File: src/rtl/q_argmax.sv
// Argmax over LANES signed scores, scanning one lane per cycle after the accept.
// The result is presented on a valid/ready handshake; completed handshakes are counted.
module q_argmax #(
    parameter int LANES = 10,
    parameter int W     = 16
) (
    input  logic               clk,
    input  logic               rst_n,
    input  logic               in_valid,
    input  logic [LANES*W-1:0] in_data,
    output logic               in_ready,
    output logic               out_valid,
    input  logic               out_ready,
    output logic [3:0]         out_class,
    output logic [W-1:0]       out_score,
    output logic [15:0]        out_count
);

    typedef enum logic [1:0] {IDLE, SCAN, DONE} state_t;

    localparam logic [3:0] LAST_IDX = 4'(LANES - 1);

    state_t              state_q;
    logic signed [W-1:0] lane_q [LANES];
    logic signed [W-1:0] bestScore_q;
    logic signed [W-1:0] bestScore_d;
    logic [3:0]          bestIdx_q;
    logic [3:0]          bestIdx_d;
    logic [3:0]          scanIdx_q;
    logic signed [W-1:0] laneScore;
    logic                outValid_q;
    logic [3:0]          outClass_q;
    logic [W-1:0]        outScore_q;
    logic [15:0]         outCount_q;

    // Strictly-greater replacement keeps the lower index on ties.
    always_comb begin
        laneScore   = lane_q[scanIdx_q];
        bestScore_d = bestScore_q;
        bestIdx_d   = bestIdx_q;
        if (laneScore > bestScore_q) begin
            bestScore_d = laneScore;
            bestIdx_d   = scanIdx_q;
        end
    end

    always_ff @(posedge clk or negedge rst_n) begin
        if (!rst_n) begin
            state_q     <= IDLE;
            for (int i = 0; i < LANES; i++) lane_q[i] <= '0;
            bestScore_q <= '0;
            bestIdx_q   <= '0;
            scanIdx_q   <= '0;
            outValid_q  <= 1'b0;
            outClass_q  <= '0;
            outScore_q  <= '0;
            outCount_q  <= '0;
        end else begin
            case (state_q)
                IDLE: begin
                    if (in_valid) begin
                        for (int i = 0; i < LANES; i++) lane_q[i] <= in_data[W*i +: W];
                        bestScore_q <= in_data[W-1:0];
                        bestIdx_q   <= '0;
                        scanIdx_q   <= 4'd1;
                        state_q     <= SCAN;
                    end
                end
                SCAN: begin
                    bestScore_q <= bestScore_d;
                    bestIdx_q   <= bestIdx_d;
                    if (scanIdx_q == LAST_IDX) begin
                        outValid_q <= 1'b1;
                        outClass_q <= bestIdx_d;
                        outScore_q <= bestScore_d;
                        state_q    <= DONE;
                    end else begin
                        scanIdx_q <= scanIdx_q + 4'd1;
                    end
                end
                DONE: begin
                    if (out_ready) begin
                        outValid_q <= 1'b0;
                        outCount_q <= outCount_q + 16'd1;
                        state_q    <= IDLE;
                    end
                end
                default: state_q <= IDLE;
            endcase
        end
    end

    assign in_ready  = (state_q == IDLE);
    assign out_valid = outValid_q;
    assign out_class = outClass_q;
    assign out_score = outScore_q;
    assign out_count = outCount_q;

endmodule

File: config.mk
export PLATFORM = ihp-sg13g2
export DESIGN_NAME = q_argmax
export DESIGN_NICKNAME = d
export VERILOG_FILES = /design/src/rtl/q_argmax.sv
export SDC_FILE = /design/constraint.sdc
export NUM_CORES = 1
export LEC_CHECK = 0
export BUFFER_PORTS_ARGS = -buffer_cell sg13g2_buf_4
export CORE_MARGIN = 22
export CORE_UTILIZATION = 38
export CTS_BUF_LIST = sg13g2_buf_4 sg13g2_buf_8
export DETAILED_ROUTE_END_ITERATION = 10
export GPL_ROUTABILITY_DRIVEN = 0
export SYNTH_ARGS = -nofsm -noshare
export SYNTH_HDL_FRONTEND = slang
export SYNTH_SLANG_ARGS = --single-unit
File: constraint.sdc
create_clock -name clk -period 5.7 [get_ports clk]
set_input_delay 1.71 -clock clk [delete_from_list [all_inputs] [get_ports clk]]
set_output_delay 1.71 -clock clk [all_outputs]
set_load 0.02 [all_outputs]
==> results.toml, run 1 <==
[finish]
fill_cells = 2936
nNetsFinal = 1312
design_area_um2 = 23300
insertedDiodeCount = 0
final_layout_size_suffix_gt1_share_pct = 22.6
syn_to_final_growth_pct = 18.2

[routing]
first_iter_violations = 333
wl_per_cell_um = 38.0
drc = 0
ant_nets = 0
routed_via_density = 6.51
drt_pass1_iterations = 5
drt-total-wl_um = 43600
vias = 7472

[synth]
synth-compound-area-share_pct = 6.54
synth-main-ff-cell = "dfrbpq_1"
yosys.area.top_type = "dfrbpq_1"
synth_comb_area_leader = "multiplexers"
yosys.area_share.simple_pct = 8.80
syn_inst = 876
synthTopCellsByArea = "dfrbpq_1 (56%), mux2_1 (18%), nor2_1 (3.0%)"
ys.warnings.count = 1
netlist.area_leader.share_pct = 55.5
synth_xor_area_share_pct = 1.84
ys_seq_area_share_pct = 55.5
post_synth_mux_area_share_pct = 22.2
synthTopCellsByCount = "dfrbpq_1 (223), mux2_1 (195), nor2_1 (80), a221oi_1 (39), o21ai_1 (36)"
synth_seq_cells = 223
synthesis.nets = 1040
synth_cell_type_count = 38
avgSynthCellArea_um2 = 22.5
synth_area_um2 = 19700
yosysMostFrequentCell = "dfrbpq_1"

[clock_tree]
numCtsBuffers = 33
clkTransAtPathRegs_ns = 0.04
clk_latency_ns = 0.28
htree_levels = 2
cts_tree = "built"
cts_setup_buffers = 0
cts_hold_buf = 0
clockBufferDepth = 3
post_cts_resized = 0
cts.root.buffer_cell = "buf_8"
cts_sinks = 223

[floorplan]
fp-row-count = 60
start_util_pct = 38.2
boundaryPins = 202
taps = 0
core_area_um2 = 51500
dieArea_um2 = 73700
fp.dieH_um = 272
die_w_um = 272

[worst_setup_path]
cp_num_buf_inv = 4
crit_path_top_delay_cell = "dfrbpq_1"
ff2ff_path_depth = 13
r2r_end = "bestScore_q[9]$_DFFE_PN0P_"
critPathKind = "reg -> reg"
crit_chain = "buf_1 > buf_1 > mux4_1 > a221oi_1 > or2_1 > and4_1 > nand4_1 > nor4_2 > nor2_2 > and2_1 > buf_1 > buf_1 > a221oi_1"
crit_fanout = 8
critPathArrivalTime_ns = 3.42
cp-start-kind = "flop"
critPathTopFamily = "simple AND/OR/NAND/NOR gates"
critPathCapture = "bestScore_q[9]$_DFFE_PN0P_"
cp_num_cells = 13
ff2ff_setup_slack_ns = 2.41
startpoint = "scanIdx_q[0]$_DFFE_PN0P_"
critPathRequiredTime_ns = 5.83
crit_path_frequent_cell = "buf_1"
setup.worst_path.end_class = "flop"
rr_startpoint = "scanIdx_q[0]$_DFFE_PN0P_"
crit_path_max_incr_delay_ns = 0.34

[sta]
fin_tns_setup_ns = 0
slew_headroom_pct = 79.5
slew_violations = 0
drv_fanout = 0
rsz0062_at_grt = "no"
finalHoldViolCount = 0
fin_ws_ns = 2.41
setup_viol = 0
worstMarginPinSlew_ns = 0.514
clock_skew_ns = 0.0157
period_minus_slack_ns = 3.29
max_freq_mhz = 304
fin_crit_sh_pct = 57.7

[grt]
grt_start_max_net_pins = 9
antenna_found_initial = 0
grt_pass1_vias = 8345
grt_pass1_wl_um = 63600
overflow = 0
grt_usage_pct = 7.76

[placement]
dpl_cell_area_um2 = 22500
port_buffers = 201
place_ws_ns = 2.30
dp_hpwl_um = 35900

[job]
max-cap-violations = 0

[hold_path]
min_path_type = "reg -> reg"

[power]
worst_ir_drop_vdd_mv = 3.72
power_density_nw_per_um2 = 280
power_leakage_uw = 1.93

[run_status]
outcome = "finished, final reports clean"
## registers in the layout (all words and copies together), names as in the netlist
name,cells
state_q,2
bestScore_q,16
out_class,4
out_count,16
lane_q,160
out_score,16
out_valid,1
scanIdx_q,4
bestIdx_q,4
## cells in the final DEF (no fill, tap or decap), drive strengths merged
master,synthesis,routed
mux4,14,14
nand4,5,5
and4,6,6
inv,35,36
or3,4,4
and2,18,18
nand2,28,28
xnor2,19,19
nor4,4,4
a21oi,16,16
a21o,8,8
xor2,6,6
and3,2,2
nor3,10,10
nor2b,5,5
buf,59,329
or2,6,6
dfrbpq,223,223
o21ai,36,36
nor2,82,82
or4,4,4
nand3,14,14
nand2b,10,10
a221oi,39,39
mux2,210,210
a22oi,13,13
## metal layers
metal / routed length [µm] / track usage (%) / vias to the layer above
Metal2: 20900 / 17.4 / 3456
Metal3: 21700 / 13.9 / 131
Metal5: 45 / 0 / -
Metal4: 978 / 0.100 / 6
Metal1: - / - / 3879
## power breakdown
| part | internal [µW] | switching [µW] |
|---|---|---|
| clock | 427 | 374 |
| combinational | 1190 | 1100 |
| sequential | 3130 | 288 |
| total | 4750 | 1760 |
## worst min-delay path by stage
stage | startpoint | to | slack [ns] | cells after the start
final | out_count[15]$_DFFE_PN0P_ | out_count[15]$_DFFE_PN0P_ | 0.28 | 1
after global routing | bestIdx_q[0]$_DFFE_PN0P_ | out_class[0]$_DFFE_PN0P_ | 0.30 | 2
after CTS | out_count[15]$_DFFE_PN0P_ | out_count[15]$_DFFE_PN0P_ | 0.28 | 1
after detailed placement | out_count[15]$_DFFE_PN0P_ | out_count[15]$_DFFE_PN0P_ | 0.28 | 1
after global placement | out_count[15]$_DFFE_PN0P_ | out_count[15]$_DFFE_PN0P_ | 0.28 | 1
after floorplan | bestIdx_q[0]$_DFFE_PN0P_ | out_class[0]$_DFFE_PN0P_ | 0.27 | 2
## metrics by stage
| step | cells | hold WS (ns) | util, % | total power (µW) |
|---|---|---|---|---|
| CTS | 1147 | 0.284 | 45.2 | 6530 |
| finish | 1147 | 0.281 | 45.2 | 6510 |
| detailed placement | 1113 | 0.275 | 43.7 | 5730 |
| floorplan | 876 | 0.267 | - | 5160 |
| global route | 1147 | 0.295 | 45.2 | 6850 |
| global placement | 1113 | 0.277 | 43.7 | 5710 |
## worst reg2reg max path: stages (launching register included)
cell	delay, ns
dfrbpq_1	0.34
buf_1	0.26
buf_1	0.32
mux4_1	0.33
a221oi_1	0.27
or2_1	0.15
and4_1	0.19
nand4_1	0.19
nor4_2	0.29
nor2_2	0.09
and2_1	0.15
buf_1	0.17
buf_1	0.19
a221oi_1	0.19
## cell type report
cell class | instances | area (µm²) | share of cell area [%]
clock buffers | 33 | 778 | 3.35
flip-flops and latches | 223 | 10900 | 47.0
multi-input cells | 559 | 7750 | 33.3
repair buffers | 296 | 3610 | 15.5
clock inverters | 1 | 5.44 | 0.0234
inverters | 35 | 194 | 0.835
## kinds of logic after synthesis
group,Yosys count
xor+xnor,25
simple gates,198
compound gates,112
mux,224
flops,223
buf+inv,94
(Power assumes the default switching activity.)
==> inputs of run 2 (changes only) <==
Clock period 5.7 ns to 3.35 ns, I/O delays scaled along.
==> results.toml, run 2 (synthesized netlist as in run 1, its figures left out) <==
[run_status]
outcome = "finished, final reports clean"

[sta]
holdWs_ns = 0.283
slew_violations = 0
fin_crit_sh_pct = 82.9
slew_headroom_pct = 80.5
period_minus_slack_ns = 2.78
worstMarginPinSlew_ns = 0.490
fin_ws_ns = 0.574
finalHoldViolCount = 0
clock_skew_ns = 0.0152
fin_tns_setup_ns = 0
rsz0062_at_grt = "no"
drv_fanout = 0
setup_viol = 0
max_freq_mhz = 360

[finish]
design_area_um2 = 23400
final_layout_size_suffix_gt1_share_pct = 23.2
largest_register_ffs = 160
layout_commonest_cell = "dfrbpq_1"
layout_common_cells = "dfrbpq_1 (223), buf_4 (201), mux2_1 (195)"
syn_to_final_growth_pct = 18.8
top_register = "lane_q"
fill_cells = 2936
nNetsFinal = 1322
insertedDiodeCount = 0

[routing]
ant_nets = 0
drt_pass1_iterations = 4
dr_wl_metal4_um = 523
drt-total-wl_um = 43500
vias = 7399
wl_per_cell_um = 37.6
first_iter_violations = 324
metal3WireLength_um = 21700
wl_metal2_um = 21200
routed_via_density = 6.39
drc = 0
dr.max_layer_used = "Metal5"

[placement]
dp_hpwl_um = 36000
port_buffers = 201
place_ws_ns = 0.620
dpl_cell_area_um2 = 22600

[worst_setup_path]
crit_path_frequent_cell = "buf_8"
critPathKind = "reg -> reg"
crit_path_top_delay_cell = "dfrbpq_1"
crit_path_max_incr_delay_ns = 0.31
critPathArrivalTime_ns = 2.90
critPathRequiredTime_ns = 3.47
setup.worst_path.end_class = "flop"
crit_chain = "buf_8 > buf_8 > buf_2 > mux2_2 > nor2_1 > nor3_1 > a22oi_1 > xnor2_1 > nand4_1 > nor4_2 > nor2_2 > a21oi_2 > buf_1 > a221oi_1"
crit_fanout = 8
cp-start-kind = "flop"

[clock_tree]
post_cts_resized = 0
numCtsBuffers = 33
cts_tree = "built"
htree_levels = 2
clockBufferDepth = 3
cts_setup_buffers = 0
cts_sinks = 223
cts_hold_buf = 0
cts.root.buffer_cell = "buf_8"
clk_latency_ns = 0.28
clkTransAtPathRegs_ns = 0.03

[power]
p_sw_share_pct = 27.1
worst_ir_drop_vdd_mv = 6.78
power_frac_comb_pct = 35.6
power_uw = 11100
power_leakage_uw = 1.92
pwr-share-clk_pct = 12.3
power_density_nw_per_um2 = 476
p_sw_uw = 3010
p_int_uw = 8110
p_seq_share_pct = 52.1

[floorplan]
die_w_um = 272
dieArea_um2 = 73700
fp-row-count = 60
boundaryPins = 202
start_util_pct = 38.2
core_area_um2 = 51500
taps = 0
fp.dieH_um = 272

[job]
max-cap-violations = 0

[grt]
grt_start_max_net_pins = 9
overflow = 0
grt_pass1_wl_um = 63500
grt_pass1_vias = 8331
grt_usage_pct = 7.72
antenna_found_initial = 0

[hold_path]
min_path_type = "reg -> reg"
[run 2: cell type report]
class	count	area, µm²	area share (%)
Sequential cell	223	10900	46.7
Timing Repair Buffer	306	3720	15.9
Inverter	35	194	0.830
Multi-Input combinational cell	559	7750	33.2
Clock buffer	33	778	3.33
Clock inverter	1	5.44	0.0233
[run 2: path summary, 6_finish.rpt]
| path | depth (start not counted) | from | slack, ns | endpoint |
|---|---|---|---|---|
| worst max-delay path | 14 | scanIdx_q[0]$_DFFE_PN0P_ | 0.57 | bestScore_q[9]$_DFFE_PN0P_ |
| worst min-delay path | 1 | out_count[15]$_DFFE_PN0P_ | 0.28 | out_count[15]$_DFFE_PN0P_ |
| worst max register to register | 14 | scanIdx_q[0]$_DFFE_PN0P_ | 0.57 | bestScore_q[9]$_DFFE_PN0P_ |
| worst min register to register | 1 | out_count[15]$_DFFE_PN0P_ | 0.28 | out_count[15]$_DFFE_PN0P_ |
| max in group asynchronous | 5 | rst_n | 1.47 | lane_q[100]$_DFFE_PN0P_ |
| min in group asynchronous | 1 | rst_n | 0.96 | out_count[10]$_DFFE_PN0P_ |
[run 2: power groups by stage]
stage | Sequential (µW) | Combinational [µW] | Clock [µW]
finish | 5790 | 3960 | 1370
global route | 5900 | 4320 | 1480
CTS | 5810 | 3960 | 1390
detailed placement | 5830 | 3950 | 0
global placement | 5830 | 3910 | 0
floorplan | 5700 | 3080 | 0
[run 2: critical path: cells and delay by family (launching register included)]
kind / cells / cell delay [ns]
buf+inv: 4 / 0.62
xor+xnor: 1 / 0.17
flops: 1 / 0.31
compound gates: 3 / 0.51
mux: 1 / 0.21
simple gates: 5 / 0.79
[run 2: layer usage]
| metal | GRT usage [%] | up-vias |
|---|---|---|
| Metal4 | 0.0591 | 2 |
| Metal2 | 17.4 | 3423 |
| Metal3 | 13.8 | 77 |
| Metal5 | 0 | - |
| Metal1 | - | 3897 |
[run 2: metrics by stage]
| step | util [%] | cells |
|---|---|---|
| 2_1_floorplan | - | 876 |
| 6_report | 45.4 | 1157 |
| 5_1_grt | 45.4 | 1157 |
| 3_5_place_dp | 43.9 | 1123 |
| 4_1_cts | 45.4 | 1157 |
| 3_3_place_gp | 43.9 | 1123 |
==> inputs of run 3 (changes only) <==
Clock period 3.35 ns to 2.7 ns, I/O delays scaled along.
==> results.toml, run 3 (synthesized netlist as in run 1, its figures left out) <==
[finish]
largest_register_ffs = 160
final_layout_size_suffix_gt1_share_pct = 23.9
top_register = "lane_q"
layout_common_cells = "dfrbpq_1 (223), buf_4 (204), mux2_1 (195)"
insertedDiodeCount = 0
fill_cells = 2958
syn_to_final_growth_pct = 19.8
layout_commonest_cell = "dfrbpq_1"
nNetsFinal = 1342

[worst_setup_path]
r2r_end = "out_score[10]$_DFFE_PN0P_"
crit_path_frequent_cell = "nor2_1"
ff2ff_path_depth = 14
critPathArrivalTime_ns = 2.61
crit_path_max_incr_delay_ns = 0.27
rr_startpoint = "scanIdx_q[0]$_DFFE_PN0P_"
cp_num_buf_inv = 4
cp_num_cells = 14
crit_fanout = 8
crit_chain = "buf_8 > buf_2 > buf_1 > mux2_2 > nor2_1 > nor4_2 > nor2_1 > xnor2_1 > or4_1 > nor3_1 > a21oi_1 > nor2_1 > buf_1 > a221oi_1"
cp-start-kind = "flop"
critPathTopFamily = "simple AND/OR/NAND/NOR gates"
crit_path_top_delay_cell = "nor4_2"
critPathRequiredTime_ns = 2.83
ff2ff_setup_slack_ns = 0.21
setup.worst_path.end_class = "flop"
critPathKind = "reg -> reg"

[power]
pwr-share-clk_pct = 12.2
power_density_nw_per_um2 = 590
power_uw = 13900
power_leakage_uw = 1.91
power_frac_comb_pct = 35.7
p_sw_share_pct = 27.1
worst_ir_drop_vdd_mv = 8.79
p_int_uw = 10100
p_seq_share_pct = 52.2
p_sw_uw = 3770

[grt]
grt_start_max_net_pins = 9
grt_usage_pct = 7.96
overflow = 0
grt_pass1_wl_um = 65800
antenna_found_initial = 0
grt_pass1_vias = 8598

[sta]
rsz0062_at_grt = "no"
worstMarginPinSlew_ns = 0.518
slew_headroom_pct = 79.3
clock_skew_ns = 0.00965
setup_viol = 0
drv_fanout = 0
fin_tns_setup_ns = 0
finalHoldViolCount = 0
fin_crit_sh_pct = 92.0
slew_violations = 0
max_freq_mhz = 402
period_minus_slack_ns = 2.49

[floorplan]
start_util_pct = 38.2
boundaryPins = 202
fp-row-count = 60
dieArea_um2 = 73700
fp.dieH_um = 272
taps = 0
die_w_um = 272
core_area_um2 = 51500

[job]
max-cap-violations = 0

[routing]
ant_nets = 0
vias = 7631
routed_via_density = 6.48
drc = 0
wl_per_cell_um = 38.3
first_iter_violations = 280
drt_pass1_iterations = 4
drt-total-wl_um = 45100

[clock_tree]
cts_sinks = 223
htree_levels = 2
cts.root.buffer_cell = "buf_8"
numCtsBuffers = 33
clockBufferDepth = 3
cts_setup_buffers = 0
clk_latency_ns = 0.27
cts_tree = "built"
clkTransAtPathRegs_ns = 0.03

[hold_path]
min_path_type = "reg -> reg"
whs_path_depth = 1
hp-start = "out_count[0]$_DFFE_PN0P_"
worst_hold_path.endpoint = "out_count[0]$_DFFE_PN0P_"

[placement]
port_buffers = 201
dp_hpwl_um = 37400

[run_status]
outcome = "finished, final reports clean"
[run 3: through the flow]
stage | instances | instance area (µm²) | utilization [%] | hold WS [ns] | worst slack, ns
global placement | 1143 | 22800 | 44.2 | 0.276 | 0.252
global route | 1177 | 23600 | 45.8 | 0.301 | 0.0171
finish | 1177 | 23600 | 45.8 | 0.289 | 0.215
CTS | 1177 | 23600 | 45.8 | 0.289 | 0.192
floorplan | 876 | 19700 | - | 0.267 | 0.389
detailed placement | 1143 | 22800 | 44.2 | 0.280 | 0.190
[run 3: worst reg2reg max path: cells and delay by family (launching register included)]
kind / cells / stage delay (ns)
AND/OR/NAND/NOR: 6 / 1.01
buffers and inverters: 4 / 0.65
flip-flops: 1 / 0.21
AO/OA/AOI/OAI: 2 / 0.19
multiplexers: 1 / 0.13
XOR/XNOR: 1 / 0.13
[run 3: final cells by class]
class | instances | area, µm² | area share [%]
Clock inverter | 1 | 5.44 | 0.0231
Sequential cell | 223 | 10900 | 46.3
Timing Repair Buffer | 326 | 3910 | 16.6
Inverter | 35 | 194 | 0.824
Clock buffer | 33 | 778 | 3.30
Multi-Input combinational cell | 559 | 7760 | 32.9
[run 3: layer usage]
layer / vias to the layer above / wire length [µm] / global-route usage (%)
Metal1: 3933 / - / -
Metal2: 3576 / 21800 / 17.7
Metal3: 119 / 22400 / 14.3
Metal4: 3 / 866 / 0.0650
Metal5: - / 38 / 0
[run 3: power by group through the flow]
stage | sequential, µW | combinational [µW] | clock [µW]
6_report | 7250 | 4960 | 1690
5_1_grt | 7380 | 5410 | 1820
4_1_cts | 7270 | 4960 | 1720
3_5_place_dp | 7310 | 4930 | 0
3_3_place_gp | 7330 | 4860 | 0
2_1_floorplan | 7080 | 3820 | 0
[run 3: worst max path at each step]
stage / startpoint / to / slack (ns)
after floorplan: out_ready / out_count[15]$_DFFE_PN0P_ / 0.39
after detailed placement: scanIdx_q[0]$_DFFE_PN0P_ / bestIdx_q[3]$_DFFE_PN0P_ / 0.19
after CTS: scanIdx_q[0]$_DFFE_PN0P_ / bestIdx_q[3]$_DFFE_PN0P_ / 0.19
after global routing: scanIdx_q[2]$_DFFE_PN0P_ / bestIdx_q[3]$_DFFE_PN0P_ / 0.02
final: scanIdx_q[0]$_DFFE_PN0P_ / out_score[10]$_DFFE_PN0P_ / 0.21
after global placement: out_ready / out_count[15]$_DFFE_PN0P_ / 0.25
[run 3: what timing repair did]
action / 4_1_cts / 5_1_grt
gates resized for setup: 0 / 2
hold buffers: 0 / 0
setup endpoints to repair: 0 / 9
